<file path="config.mk">
export PLATFORM = ihp-sg13g2
export DESIGN_NAME = wb_commit
export DESIGN_NICKNAME = d
export VERILOG_FILES = /design/src/rtl/b8_core_pkg.sv /design/src/rtl/wb_fifo.sv /design/src/rtl/wb_commit.sv
export SDC_FILE = /design/constraint.sdc
export NUM_CORES = 1
export LEC_CHECK = 0
export BUFFER_PORTS_ARGS = -buffer_cell sg13g2_buf_4
export CAP_MARGIN = 0
export CORE_UTILIZATION = 45
export DETAILED_ROUTE_END_ITERATION = 12
export GPL_ROUTABILITY_DRIVEN = 0
export PLACE_DENSITY_LB_ADDON = 0.25
export SLEW_MARGIN = 25
export SYNTH_ARGS = -nofsm -noshare
export SYNTH_HDL_FRONTEND = slang
export SYNTH_HIERARCHICAL = 1
export SYNTH_SLANG_ARGS = --single-unit
</file>
<file path="constraint.sdc">
create_clock -name clk -period 4.5 [get_ports clk]
set_input_delay 0 -clock clk [delete_from_list [all_inputs] [get_ports clk]]
set_output_delay 0 -clock clk [all_outputs]
set_load 0.05 [all_outputs]
</file>
<file path="src/rtl/b8_core_pkg.sv">
// b8_core_pkg: shared core definitions.
//   XLEN        - integer datapath width
//   REG_ADDR_W  - register index width (32 architectural registers)
//   REG_NUM     - number of architectural registers
//   wb_state_t  - writeback commit FSM state: W0 awaits way0 of the current
//                 pair, W1 awaits way1 of the current pair.
package b8_core_pkg;

    localparam int XLEN       = 64;
    localparam int REG_ADDR_W = 5;
    localparam int REG_NUM    = 32;

    typedef enum logic {
        W0 = 1'b0,
        W1 = 1'b1
    } wb_state_t;

endpackage

</file>
<file path="src/rtl/wb_fifo.sv">
// wb_fifo: synchronous FIFO holding packed writeback entries
// ({addr, we, data, pid} as assembled by the caller).
// Ports:
//   clk, reset_n  - clock, asynchronous active-low reset
//   flush         - synchronous clear; wins over push and pop in the same cycle
//   push/pushData - write an entry (ignored when full or flushing)
//   pop           - drop the head entry (ignored when empty or flushing)
//   head          - current oldest entry (meaningful only when !empty)
//   empty, full   - occupancy flags
// DEPTH must be a power of two >= 2; pointers carry one extra wrap bit so
// that equal indices can be told apart as empty (same wrap) or full
// (different wrap).
module wb_fifo #(
    parameter int DEPTH = 4,
    parameter int W     = 71
) (
    input  logic         clk,
    input  logic         reset_n,
    input  logic         flush,
    input  logic         push,
    input  logic [W-1:0] pushData,
    input  logic         pop,
    output logic [W-1:0] head,
    output logic         empty,
    output logic         full
);

    localparam int AW = $clog2(DEPTH);

    logic [W-1:0] mem [DEPTH];
    logic [AW:0]  wrPtr;
    logic [AW:0]  rdPtr;
    logic         doPush;
    logic         doPop;

    assign empty = (wrPtr == rdPtr);
    assign full  = (wrPtr[AW] != rdPtr[AW]) && (wrPtr[AW-1:0] == rdPtr[AW-1:0]);
    assign head  = mem[rdPtr[AW-1:0]];

    // Push is refused when full even if a pop happens the same cycle, so the
    // caller's ready (= !full) stays independent of the pop decision.
    assign doPush = push && !full && !flush;
    assign doPop  = pop && !empty && !flush;

    always_ff @(posedge clk or negedge reset_n) begin
        if (!reset_n) begin
            wrPtr <= '0;
            rdPtr <= '0;
        end else if (flush) begin
            wrPtr <= '0;
            rdPtr <= '0;
        end else begin
            if (doPush) wrPtr <= wrPtr + 1'b1;
            if (doPop)  rdPtr <= rdPtr + 1'b1;
        end
    end

    // Storage needs no reset: entries are only read while the pointers say
    // they are occupied.
    always_ff @(posedge clk) begin
        if (doPush) mem[wrPtr[AW-1:0]] <= pushData;
    end

endmodule

</file>
<file path="src/rtl/wb_commit.sv">
// wb_commit: dual-way writeback/commit stage.
// Results from the two execution ways are buffered in per-way FIFOs and
// retired in program order (way0 then way1 of each pair; pairs matched by a
// 1-bit pair ID). Two registered write ports feed the 32x64 register file.
// Ports:
//   clk, reset_n            - clock, asynchronous active-low reset
//   flush_i                 - synchronous flush of all buffered results
//   wayN_valid_i/ready_o    - per-way result handshake
//   wayN_rdAddr_i/rdWriteEnable_i/rdData_i/pID_i - per-way result payload
//   wbN_writeEnable_o/rdAddr_o/rdData_o          - registered regfile writes
//   retire_cnt_o            - entries retired in the previous cycle (0..2)
//   pid_err_o               - sticky head pair-ID mismatch flag
//   dbgState_o              - current commit FSM state
//   retired_total_o         - running retire count (only with WB_PERF_CNT_EN)
// Handshake: a result is taken on a clock edge where wayN_valid_i && wayN_ready_o;
// ready depends only on FIFO fullness, never on valid, and a held-off
// producer keeps its payload stable until it is taken.
module wb_commit
    import b8_core_pkg::*;
#(
    parameter int DEPTH = 4,
    parameter int XLEN  = b8_core_pkg::XLEN
) (
    input  logic                  clk,
    input  logic                  reset_n,
    input  logic                  flush_i,
    input  logic                  way0_valid_i,
    output logic                  way0_ready_o,
    input  logic [REG_ADDR_W-1:0] way0_rdAddr_i,
    input  logic                  way0_rdWriteEnable_i,
    input  logic [XLEN-1:0]       way0_rdData_i,
    input  logic                  way0_pID_i,
    input  logic                  way1_valid_i,
    output logic                  way1_ready_o,
    input  logic [REG_ADDR_W-1:0] way1_rdAddr_i,
    input  logic                  way1_rdWriteEnable_i,
    input  logic [XLEN-1:0]       way1_rdData_i,
    input  logic                  way1_pID_i,
    output logic                  wb0_writeEnable_o,
    output logic [REG_ADDR_W-1:0] wb0_rdAddr_o,
    output logic [XLEN-1:0]       wb0_rdData_o,
    output logic                  wb1_writeEnable_o,
    output logic [REG_ADDR_W-1:0] wb1_rdAddr_o,
    output logic [XLEN-1:0]       wb1_rdData_o,
    output logic [1:0]            retire_cnt_o,
    output logic                  pid_err_o,
    output wb_state_t             dbgState_o
`ifdef WB_PERF_CNT_EN
    ,
    output logic [63:0]           retired_total_o
`endif
);

    // Entry layout: {addr, we, data, pid}
    localparam int EW = REG_ADDR_W + 1 + XLEN + 1;

    logic [EW-1:0] head0, head1;
    logic          empty0, empty1, full0, full1;

    logic [REG_ADDR_W-1:0] h0Addr, h1Addr;
    logic                  h0We, h1We, h0Pid, h1Pid;
    logic [XLEN-1:0]       h0Data, h1Data;
    logic                  h0Valid, h1Valid;

    wb_state_t state, nextState;
    logic      expPid, nextPid;
    logic      retire0, retire1, pidMismatch;
    logic      write0, write1, write0Final;

    wb_fifo #(.DEPTH(DEPTH), .W(EW)) u_fifo0 (
        .clk      (clk),
        .reset_n  (reset_n),
        .flush    (flush_i),
        .push     (way0_valid_i),
        .pushData ({way0_rdAddr_i, way0_rdWriteEnable_i, way0_rdData_i, way0_pID_i}),
        .pop      (retire0),
        .head     (head0),
        .empty    (empty0),
        .full     (full0)
    );

    wb_fifo #(.DEPTH(DEPTH), .W(EW)) u_fifo1 (
        .clk      (clk),
        .reset_n  (reset_n),
        .flush    (flush_i),
        .push     (way1_valid_i),
        .pushData ({way1_rdAddr_i, way1_rdWriteEnable_i, way1_rdData_i, way1_pID_i}),
        .pop      (retire1),
        .head     (head1),
        .empty    (empty1),
        .full     (full1)
    );

    assign way0_ready_o = !full0;
    assign way1_ready_o = !full1;

    assign {h0Addr, h0We, h0Data, h0Pid} = head0;
    assign {h1Addr, h1We, h1Data, h1Pid} = head1;
    assign h0Valid = !empty0;
    assign h1Valid = !empty1;

    // Retire decision. In W0 a way1 head must belong to the current pair,
    // so its ID is checked too; in W1 a way0 head may already belong to the
    // next pair and is therefore not checked.
    always_comb begin
        retire0     = 1'b0;
        retire1     = 1'b0;
        pidMismatch = 1'b0;
        nextState   = state;
        nextPid     = expPid;
        case (state)
            W0: begin
                if (h0Valid && h0Pid == expPid) begin
                    retire0 = 1'b1;
                    if (h1Valid && h1Pid == expPid) begin
                        retire1 = 1'b1;
                        nextPid = ~expPid;
                    end else begin
                        nextState = W1;
                    end
                end else if (h0Valid) begin
                    pidMismatch = 1'b1;
                end
                if (h1Valid && h1Pid != expPid) pidMismatch = 1'b1;
            end
            W1: begin
                if (h1Valid && h1Pid == expPid) begin
                    retire1   = 1'b1;
                    nextPid   = ~expPid;
                    nextState = W0;
                end else if (h1Valid) begin
                    pidMismatch = 1'b1;
                end
            end
            default: nextState = W0;
        endcase
    end

    // x0 writes are dropped; when both ways of a pair hit the same rd the
    // younger (way1) write is the only one kept.
    assign write0      = retire0 && h0We && (h0Addr != '0);
    assign write1      = retire1 && h1We && (h1Addr != '0);
    assign write0Final = write0 && !(write1 && (h1Addr == h0Addr));

    always_ff @(posedge clk or negedge reset_n) begin
        if (!reset_n) begin
            state             <= W0;
            expPid            <= 1'b0;
            pid_err_o         <= 1'b0;
            wb0_writeEnable_o <= 1'b0;
            wb0_rdAddr_o      <= '0;
            wb0_rdData_o      <= '0;
            wb1_writeEnable_o <= 1'b0;
            wb1_rdAddr_o      <= '0;
            wb1_rdData_o      <= '0;
            retire_cnt_o      <= 2'd0;
        end else if (flush_i) begin
            state             <= W0;
            expPid            <= 1'b0;
            pid_err_o         <= 1'b0;
            wb0_writeEnable_o <= 1'b0;
            wb0_rdAddr_o      <= '0;
            wb0_rdData_o      <= '0;
            wb1_writeEnable_o <= 1'b0;
            wb1_rdAddr_o      <= '0;
            wb1_rdData_o      <= '0;
            retire_cnt_o      <= 2'd0;
        end else begin
            state             <= nextState;
            expPid            <= nextPid;
            pid_err_o         <= pid_err_o | pidMismatch;
            wb0_writeEnable_o <= write0Final;
            wb0_rdAddr_o      <= retire0 ? h0Addr : '0;
            wb0_rdData_o      <= retire0 ? h0Data : '0;
            wb1_writeEnable_o <= write1;
            wb1_rdAddr_o      <= retire1 ? h1Addr : '0;
            wb1_rdData_o      <= retire1 ? h1Data : '0;
            retire_cnt_o      <= {retire0 & retire1, retire0 ^ retire1};
        end
    end

    assign dbgState_o = state;

`ifdef WB_PERF_CNT_EN
    // Lifetime retire counter; survives flushes, cleared only by reset.
    always_ff @(posedge clk or negedge reset_n) begin
        if (!reset_n) retired_total_o <= 64'd0;
        else          retired_total_o <= retired_total_o + {62'd0, retire_cnt_o};
    end
`endif

endmodule

</file>
* Yosys cells after proc, flatten, opt, wreduce, memory -nomap -nowiden
Memory sizes are Yosys's and may differ from the RTL's.
Index checks and enable logic that the tools add are counted.
** Word-level totals
- Memory bits (writable) :: 568
- Memories kept :: 2
- Output and inout bits :: 146
- Register bits :: 157
- Input port bits :: 147
** Memory list
- u_fifo0.mem :: depth 4, width 71, rd ports 1, clocked after Yosys merged registers in 0, write ports 1, RTL line wb_fifo.sv:30 : logic [W-1:0] mem [DEPTH];
- u_fifo1.mem :: depth 4, width 71, rd ports 1, clocked after Yosys merged registers in 0, write ports 1, RTL line wb_fifo.sv:30
** Cells by class
- Reduce and logical (&&, ||, !) cells :: 31
- Bitwise operators :: 5
- Equal/unequal tests :: 11
- Mux-type cells :: 43
- $add $sub $neg :: 4
** Operators with widths (number)
- 64-bit 2-to-1 mux :: 4
- 3-bit 2-to-1 mux :: 8
- 1-bit 2-to-1 mux :: 22
- 5-bit 2-to-1 mux :: 4
- 1-bit logical AND :: 19
- 3-bit by 1-bit adder with 3-bit output, second input constant :: 4
- 5-bit nonzero test :: 2
- 1-bit one-hot mux with 2 select lines :: 4
- 2-bit nonzero test :: 4
- 3-bit equality test :: 2
- 1-bit zero test :: 6
- 5-bit equality test :: 1
- 2-bit equality test :: 2
- 1-bit inequality test :: 3
- 3-bit inequality test, second input constant :: 1
- 1-bit equality test :: 2
- 2-bit 2-to-1 mux :: 1
- 1-bit inverter :: 2
- 1-bit bitwise AND :: 1
- 1-bit OR :: 1
- 1-bit bitwise XOR :: 1

* Longest topological paths before layout
Gate-level depths: netlist of run 1.
- Depth in word-level cells :: 12
- Gate-level depth with buffers :: 11
- Mapped depth without buffers :: 8

* Modules after synthesis
The synthesis of run 1 kept the hierarchy.
** Modules (own cells, without submodules)
- wb_fifo :: sequential area each 14206.8 sq um, cells an instance 748, times used 2, area an instance 23467.4 sq um
- wb_commit :: sequential area each 7103.4 sq um, cells an instance 352, times used 1, area an instance 9202.6 sq um

* Worst setup path before layout of run 1
Ideal clock, no wire load.
- Path kind :: register to register
- Start :: register u_fifo1.rdPtr[0]
- End :: register wb1_rdAddr_o[1]
- Required time :: 4384 ps
- Arrival :: 1653 ps
- Setup time :: 116 ps
- Cell stages (with the launch flop) :: 12
- Path slack :: 2731 ps
- Buffers on the path :: 6
- Cell sequence :: dfrbpq_1 > buf_2 > buf_1 > buf_2 > mux4_1 > xnor2_1 > nand2_2 > nor3_2 > buf_8 > buf_16 > buf_16 > and2_1
** On the way
- Cells in the longest elaborated chain, start to end :: 8
** RTL lines
- start, declared :: RTL line wb_fifo.sv:32 : logic [AW:0] rdPtr;
- start signal, assigned :: RTL line wb_fifo.sv:54 : if (doPop) rdPtr <= rdPtr + 1'b1;
- memory read 4 x 71 bit *
- via head1[0] :: RTL line wb_commit.sv:57 : logic [EW-1:0] head0, head1;
- 1-bit equality test * :: RTL line wb_commit.sv:115, wb_commit.sv:127
- 1-bit logical AND * :: RTL line wb_commit.sv:115, wb_commit.sv:127
- 1-bit 2-to-1 mux * :: RTL line wb_commit.sv:115, wb_commit.sv:127
- 1-bit 2-to-1 mux :: RTL line wb_commit.sv:113 : if (h0Valid && h0Pid == expPid) begin
- 1-bit one-hot mux with 2 select lines * :: RTL line wb_commit.sv:111 : case (state)
- 5-bit 2-to-1 mux * :: RTL line wb_commit.sv:176 : wb1_rdAddr_o <= retire1 ? h1Addr : '0;
- 5-bit 2-to-1 mux * :: RTL line wb_commit.sv:157 : end else if (flush_i) begin
- end signal, assigned :: RTL line wb_commit.sv:176
- end, declared :: RTL line wb_commit.sv:43 : output logic [REG_ADDR_W-1:0] wb1_rdAddr_o,
The timed path passes the listed nets; every way through them passes the cells marked *.
A chain may end at the register's enable or synchronous reset.

* Worst setup path after layout of run 1
- Start :: register u_fifo1.rdPtr[0]
- End :: memory u_fifo1.mem[2][43]
** On the way
- Cells in the longest elaborated chain, start to end :: 7
** RTL lines
- 2-bit equality test :: RTL line wb_fifo.sv:37 : assign full = (wrPtr[AW] != rdPtr[AW]) && (wrPtr[AW-1:0] == rdPtr[AW-1:0]);
- 1-bit logical AND :: RTL line wb_fifo.sv:37
- via full1 :: RTL line wb_commit.sv:58 : logic empty0, empty1, full0, full1;
- 1-bit zero test :: RTL line wb_fifo.sv:42 : assign doPush = push && !full && !flush;
- 1-bit logical AND (2 in a row) :: RTL line wb_fifo.sv:42
- 1-bit 2-to-1 mux :: RTL line wb_fifo.sv:61 : if (doPush) mem[wrPtr[AW-1:0]] <= pushData;
- 1-bit 2-to-1 mux (not written as such) :: RTL line wb_fifo.sv:61
- end, declared :: RTL line wb_fifo.sv:30
The timed path passes the listed nets, and every way through them passes these cells.

==> results of run 1 <==
-- how the worst min path moves through the flow --
stage / from / end / slack (ns) / cells after the start
4_1_cts: flush_i / wb1_writeEnable_o / 0.09 / 3
3_3_place_gp: flush_i / wb1_writeEnable_o / 0.16 / 2
2_1_floorplan: flush_i / retire_cnt_o[0] / 0.05 / 1
6_report: flush_i / wb1_writeEnable_o / 0.17 / 3
3_5_place_dp: flush_i / wb1_writeEnable_o / 0.16 / 2
5_1_grt: flush_i / wb1_writeEnable_o / 0.11 / 3
-- tightest hold or removal path, cell delays in order --
cell and delay (ns):
dlygate4sd3_1 0.35, buf_4 0.10, nor2b_1 0.03
-- power groups by stage --
stage | combinational, µW | sequential [µW] | clock [µW]
final | 3360 | 12500 | 5530
after floorplan | 2300 | 12500 | 0
after global placement | 3220 | 12500 | 0
after detailed placement | 3270 | 12500 | 0
after global routing | 3620 | 12600 | 5820
after CTS | 3390 | 12500 | 5600
-- per-layer routing --
metal / routed length [µm] / global-route usage, % / vias to the layer above
Metal1: - / - / 9242
Metal2: 54240 / 20.75 / 7965
Metal3: 43560 / 13.66 / 67
Metal4: 319 / 0.008320 / 2
Metal5: 7 / 0 / -
-- through the flow --
| stage | area [µm²] | util, % | hold WS [ns] | setup slack [ns] | total power, µW |
|---|---|---|---|---|---|
| global route | 71240 | 57.44 | 0.1147 | 1.765 | 22070 |
| global placement | 63700 | 51.36 | 0.1572 | 2.048 | 15680 |
| finish | 71240 | 57.44 | 0.1702 | 2.037 | 21340 |
| floorplan | 60250 | - | 0.05278 | 2.731 | 14820 |
| detailed placement | 63700 | 51.36 | 0.1623 | 1.991 | 15810 |
| CTS | 71240 | 57.44 | 0.08822 | 1.983 | 21470 |
-- flip-flops by register name, summed over array words and instances (netlist names), 2 cells and up --
register	count
wb0_rdData_o	64
u_fifo0/mem	284
wb0_rdAddr_o	5
u_fifo1/mem	284
u_fifo0/wrPtr	3
retire_cnt_o	2
u_fifo1/rdPtr	3
wb1_rdData_o	64
u_fifo0/rdPtr	3
wb1_rdAddr_o	5
u_fifo1/wrPtr	3
-- area by class of cell --
type,instances,share of cell area [%]
multi-input cells,982,25.81
inverters,11,0.08405
tie cells,568,5.787
flip-flops and latches,725,49.86
repair buffers,627,11.23
clock buffers,114,7.228
-- cell families after synthesis --
family | Yosys count | share of synthesized area [%]
DFF | 725 | 63.27
muxes | 711 | 28.03
and+or+nand+nor | 215 | 3.578
buffers and inverters | 139 | 3.950
AOI/OAI and AO/OA | 36 | 0.6303
xor gates and xnor gates | 20 | 0.5171
other | 2 | 0.02586
-- cells in the mapped netlist, types with 2 or more instances --
master,instances
dfrbpq_1,725
mux2_1,568
and2_1,142
mux4_1,142
buf_8,63
buf_1,31
buf_2,20
o21ai_1,19
nor3_1,15
a21oi_1,12
buf_4,12
inv_1,11
xnor2_1,11
nand2b_1,9
nor2_1,9
xor2_1,9
nand3_1,7
or3_1,6
nand2_1,5
nor2b_1,5
a221oi_1,4
nand4_1,4
nor3_2,3
nor4_1,3
and3_1,2
buf_16,2
nand3b_1,2
or4_1,2
tiehi,2
-- what timing repair did --
action                                  CTS  global route
resized for setup                         0             0
hold endpoints to repair                582             0
endpoints found under the setup margin    0             0
hold buffers                            146             0
==> out/results.ini, run 1 <==
[die]
tap_cells=0
die_w_um=388.2
die-area_um2=150700
start_util_pct=45.26
dieHeight_um=388.2
core.rowCount=93
core_um2=124000
pin_count=293

[route]
vias=17280
drc_errors=0
wire_per_inst_um=32.42
antenna_left=0
via_per_inst=5.707
drtPass1Iterations=4
routed_wl_mm=98.13
drt_iter0_drc=654

[placement]
io_buffers=292
dp_cells=2767
hpwl_mm=73.18

[critical_path]
criticalPathCategory=reg -> reg
critPathBufInv=3
cp.required_ns=4.72
r2r_end=u_fifo1/mem[2][43]
cpMostUsedCell=buf_1
path_depth=7
reg2reg_setup_slack_ns=2.04
reg2reg_from=u_fifo1/rdPtr[0]
path_max_fanout=8
reg2regPathDepth=7
crit_path_top_delay_cell=nor3_1
start_kind=flop
critPathCaptureType=flop
crit_family=buffers and inverters
endpoint=u_fifo1/mem[2][43]
path_cells=xor2_1, nor3_2, nor3_1, buf_1, buf_1, buf_1, mux2_1
critPathMaxStageDelay_ns=0.39
crit_start=u_fifo1/rdPtr[0]
cp.arrival_ns=2.69

[timing]
min_period_ns=2.463
finalCritPeriodShare_pct=54.74
slew_viol_final=0
setup_viol=0
rsz0062_at_grt=no
setup_tns_ns=0
max_freq_ghz=0.4060
maxSlewHeadroom_pct=70.44
drv_fanout=1
tightest_slew_ns=0.7412
skew_ns=0.01197
hold_violations=0

[synth]
syn_area_um2=56140
synth_top_area_share_pct=63.27
ys.flop_type=dfrbpq_1
synth_cell_type_count=32
postSynthAreaPerCell_um2=30.38
synth_top_cell_by_area=dfrbpq_1
syn_inst=1848
synth_warnings=5
synth-seq-cells=725
ys_seq_area_share_pct=63.27
synth_area_leaders=dfrbpq_1 63%, mux2_1 18%, mux4_1 9.6%, buf_8 2.6%, and2_1 2.3%

[finish]
multiInputGateArea_um2=18390
n_fill_cell=5886
regArea_um2=35520
syn_to_final_growth_pct=26.90
layout.cells.non_filler=3027
diodes=0
final_cell_mix=725 x dfrbpq_1, 568 x mux2_1, 568 x tiehi
nNetsFinal=3170
layout-drive-gt1-share_pct=13.71
mostFrequentLayoutCell=dfrbpq_1

[clock_network]
cts_tree=done
cts_max_path_buffers=3
clk_latency_ns=0.35
cts_max_level=4
cts-buffers-inserted=108
cts_setup_buffers=0
clkSinkCount=725
clk_pin_slew_ns=0.02
cts-root-buf=buf_16

[global_routing]
grt_antenna_before_repair=1
grt.total_usage_pct=8.451
grt_max_degree=17
globalRouteOverflowTotal=0
grt_pass1_wl_mm=149.8
grt_pass1_vias=19710

[pwr]
power.density_nw_per_um2=299.6
p_comb_share_pct=15.7
seq_power_share_pct=58.4
clkPwrFrac_pct=25.9
swShare_pct=18.37
p_leak_uw=3.907
p_sw_uw=3921
p_int_uw=17420
vdd_drop_max_mv=4.642

[min_path]
hold_path_class=in -> reg

[run_status]
violations=fanout limit
status=finished, violations left

[run]
drv_cap=0

Note: power is estimated with default switching activity, not from simulation.
==> inputs of run 2 (changes only) <==
Clock period 4.5 ns to 2.5 ns, I/O delays scaled along.
==> out/results.ini, run 2 (synthesis results as in run 1) <==
[clock_network]
cts_setup_buffers=0
clk_pin_slew_ns=0.02
cts-root-buf=buf_16
cts-resized-gates=0
cts-buffers-inserted=108
cts_tree=done
cts_max_path_buffers=3
clk_latency_ns=0.36
clkSinkCount=725
cts_max_level=4

[critical_path]
path_cells=buf_1, buf_1, buf_1, buf_1, mux4_1, and2_1
cpMostUsedCell=buf_1
criticalPathCategory=reg -> reg
path_max_fanout=7
critPathMaxStageDelay_ns=0.40
start_kind=flop
cp.required_ns=2.74
critPathCaptureType=flop
crit_path_top_delay_cell=buf_1
cp.arrival_ns=2.26

[route]
antenna_left=0
wire_per_inst_um=32.36
top_layer=Metal5
drc_errors=0
routed_wl_mm=98.70
vias=17280
drtPass1Iterations=4
via_per_inst=5.665
drt-metal2-wl_mm=54.19
drt_iter0_drc=634
wl_metal3_mm=43.60
wl_metal4_um=897

[finish]
final_cell_mix=725 x dfrbpq_1, 568 x mux2_1, 568 x tiehi
layout-drive-gt1-share_pct=14.30
diodes=0
syn_to_final_growth_pct=27.34
mostFrequentLayoutCell=dfrbpq_1
nNetsFinal=3193
n_fill_cell=5891
layout.cells.non_filler=3050

[die]
die_w_um=388.2
pin_count=293
core_um2=124000
start_util_pct=45.26
die-area_um2=150700
tap_cells=0
dieHeight_um=388.2
core.rowCount=93

[global_routing]
grt_pass1_vias=19820
grt_max_degree=17
grt.total_usage_pct=8.476
globalRouteOverflowTotal=0
grt_pass1_wl_mm=150.4
grt_antenna_before_repair=1

[timing]
rsz0062_at_grt=no
setup_tns_ns=0
finalCritPeriodShare_pct=80.62
max_freq_ghz=0.4962
min_period_ns=2.015
skew_ns=0.03562
tightest_slew_ns=0.5774
slew_viol_final=0
setup_viol=0
hold_violations=0
maxSlewHeadroom_pct=76.97
drv_fanout=1

[run_status]
status=finished, violations left
violations=fanout limit

[pwr]
vdd_drop_max_mv=5.837
power.density_nw_per_um2=537.9
p_leak_uw=3.897
total_power_uw=38450

[placement]
dp_cells=2790
io_buffers=292
hpwl_mm=74.29

[run]
drv_cap=0

[min_path]
hold_path_class=in -> reg

-- run 2: worst max-delay path: cells and delay by family (launching register included) --
kind / cells / cell delay, ns
DFF: 1 / 0.26
buffers and inverters: 4 / 1.23
muxes: 1 / 0.33
and+or+nand+nor: 1 / 0.07
-- run 2: metrics by stage --
stage	hold WS (ns)	util (%)	instance area, µm²	setup WS [ns]
floorplan	0.05278	-	60250	0.7305
global placement	0.1775	51.57	63950	0.5135
detailed placement	0.1847	51.57	63950	0.4726
CTS	0.1411	57.64	71490	0.4807
global route	0.02528	57.64	71490	0.1598
finish	0.1806	57.64	71490	0.4846
-- run 2: layout make-up --
cell class	count	area, µm²	share of cell area, %
repair buffers	650	8250	11.54
clock buffers	114	5149	7.203
multi-input cells	982	18390	25.72
inverters	11	59.88	0.08376
tie cells	568	4122	5.766
flip-flops and latches	725	35520	49.68
-- run 2: final timing paths --
kind	startpoint	to	slack, ns	cells past startpoint
max	u_fifo1/rdPtr[0]	wb1_rdData_o[53]	0.48	6
min	flush_i	wb1_writeEnable_o	0.18	3
max reg2reg	u_fifo1/rdPtr[0]	wb1_rdData_o[53]	0.48	6
min reg2reg	u_fifo0/mem[1][61]	u_fifo0/mem[1][61]	0.31	1
max in group asynchronous	reset_n	wb0_rdData_o[45]	1.40	5
min in group asynchronous	reset_n	expPid	0.28	2
-- run 2: per-layer routing --
| layer | global-route usage, % | vias to the layer above |
|---|---|---|
| Metal1 | - | 9298 |
| Metal2 | 20.62 | 7868 |
| Metal3 | 13.85 | 110 |
| Metal4 | 0.01387 | 2 |
| Metal5 | 0 | - |
-- run 2: power by group --
| group | total (µW) | switching [µW] | internal (µW) |
|---|---|---|---|
| sequential | 22400 | 1350 | 21100 |
| clock | 9980 | 3390 | 6590 |
| combinational | 6040 | 2340 | 3690 |
-- run 2: timing repair --
item	in CTS	in global routing
hold buffers	146	0
setup endpoints to repair	0	0
hold endpoints to repair	581	0
==> inputs of run 3 (changes only) <==
Clock period 2.5 ns to 1.64 ns, I/O delays scaled along.
==> out/results.ini, run 3 (synthesis results as in run 1) <==
[placement]
hpwl_mm=75.31
io_buffers=292

[critical_path]
path_cells=mux4_1, xnor2_1, a21oi_2, nor3_2, buf_8, buf_8, buf_1, and2_1
cp.arrival_ns=1.77
start_kind=flop
cp.required_ns=1.86
crit_family=buffers and inverters
critPathBufInv=3
path_max_fanout=8
crit_path_top_delay_cell=mux4_1
reg2reg_from=u_fifo0/rdPtr[0]
critPathCaptureType=flop
crit_start=u_fifo0/rdPtr[0]
criticalPathCategory=reg -> reg
critPathMaxStageDelay_ns=0.33
cpMostUsedCell=buf_8

[min_path]
hold_path_class=in -> reg
worstHoldStart=way1_rdData_i[31]

[clock_network]
cts_tree=done
cts_max_path_buffers=3
clk_pin_slew_ns=0.02
cts_max_level=4
cts-root-buf=buf_16
cts-buffers-inserted=108
clkSinkCount=725
clk_latency_ns=0.35

[die]
die_w_um=388.2
dieHeight_um=388.2
core_um2=124000
start_util_pct=45.26
tap_cells=0
die-area_um2=150700
core.rowCount=93
pin_count=293

[global_routing]
globalRouteOverflowTotal=0
grt.total_usage_pct=8.652
grt_max_degree=17
grt_pass1_vias=20060
grt_pass1_wl_mm=153.0
grt_antenna_before_repair=2

[finish]
layout-drive-gt1-share_pct=17.08
fin_util_pct=58.35
syn_to_final_growth_pct=28.92
final_cell_mix=724 x dfrbpq_1, 568 x mux2_1, 568 x tiehi
diodes=0
n_fill_cell=5779
nNetsFinal=3223
mostFrequentLayoutCell=dfrbpq_1

[timing]
max_freq_ghz=0.6473
min_period_ns=1.545
tightest_slew_ns=0.4534
drv_fanout=1
setup_viol=0
finalCritPeriodShare_pct=94.20
skew_ns=0.01547
maxSlewHeadroom_pct=81.92
slew_viol_final=0
hold_violations=0
setup_tns_ns=0

[pwr]
swShare_pct=18.42
p_sw_uw=10840
vdd_drop_max_mv=15.68
seq_power_share_pct=58.2
p_leak_uw=3.873
p_int_uw=47990
clkPwrFrac_pct=25.8
power.density_nw_per_um2=813.0
p_comb_share_pct=16.0

[route]
drc_errors=0
drtPass1Iterations=4
antenna_left=0
vias=17450
wire_per_inst_um=32.62
drt_iter0_drc=744
routed_wl_mm=100.5
via_per_inst=5.666

[run]
drv_cap=0

[run_status]
status=finished, violations left
violations=fanout limit

==> run 3: path summary, 6_finish.rpt <==
path,to,slack (ns),cells after the start
worst max register to register,wb1_rdData_o[3],0.1,8
worst max-delay path,wb1_rdData_o[3],0.1,8
min in group asynchronous,wb1_rdData_o[24],0.42,3
worst min-delay path,u_fifo1/mem[1][32],0.24,3
max in group asynchronous,wb0_rdData_o[2],0.66,4
worst min register to register,u_fifo0/mem[1][33],0.31,1
==> run 3: what timing repair did <==
action | in CTS | in global routing
resized for setup | 4 | 14
pin swaps | 0 | 2
setup buffers | 0 | 5
endpoints found under the hold margin | 581 | 0
hold buffers | 146 | 0
endpoints found under the setup margin | 27 | 104
==> run 3: per-stage QoR <==
step / instance area, µm² / hold slack, ns / worst slack [ns] / cells / total power [µW]
floorplan: 60270 / 0.05278 / 0.001109 / 2414 / 40660
global placement: 64730 / 0.1978 / -0.05153 / 2814 / 43200
detailed placement: 64740 / 0.2068 / -0.04441 / 2815 / 43580
CTS: 72290 / 0.1276 / 0.006143 / 3075 / 59090
global route: 72370 / 0.1312 / -0.01374 / 3080 / 60820
finish: 72370 / 0.2378 / 0.09515 / 3080 / 58840
==> run 3: routing by layer <==
layer | track usage [%] | up-vias | wire length [µm]
Metal5 | 0 | - | 28
Metal4 | 0.06378 | 4 | 858
Metal3 | 14.23 | 125 | 44720
Metal2 | 20.88 | 7965 | 54860
Metal1 | - | 9358 | -
==> run 3: power by group through the flow <==
stage          registers (µW)  clock network (µW)  logic, µW
2_1_floorplan           34300                   0       6320
3_3_place_gp            34200                   0       8990
3_5_place_dp            34400                   0       9140
4_1_cts                 34300               15300       9490
5_1_grt                 34700               16000      10200
6_report                34200               15200       9440
==> run 3: layout make-up <==
| type | count | area, µm² | share of cell area [%] |
|---|---|---|---|
| Clock buffer | 114 | 5149 | 7.115 |
| Inverter | 11 | 59.88 | 0.08273 |
| Timing Repair Buffer | 680 | 9099 | 12.57 |
| Sequential cell | 725 | 35520 | 49.08 |
| Multi-Input combinational cell | 982 | 18420 | 25.45 |
| Tie cell | 568 | 4122 | 5.696 |
==> run 3: worst reg2reg max path, stage delays in order (launching register included) <==
cell	delay [ns]
dfrbpq_1	0.24
mux4_1	0.33
xnor2_1	0.16
a21oi_2	0.11
nor3_2	0.10
buf_8	0.12
buf_8	0.09
buf_1	0.15
and2_1	0.13
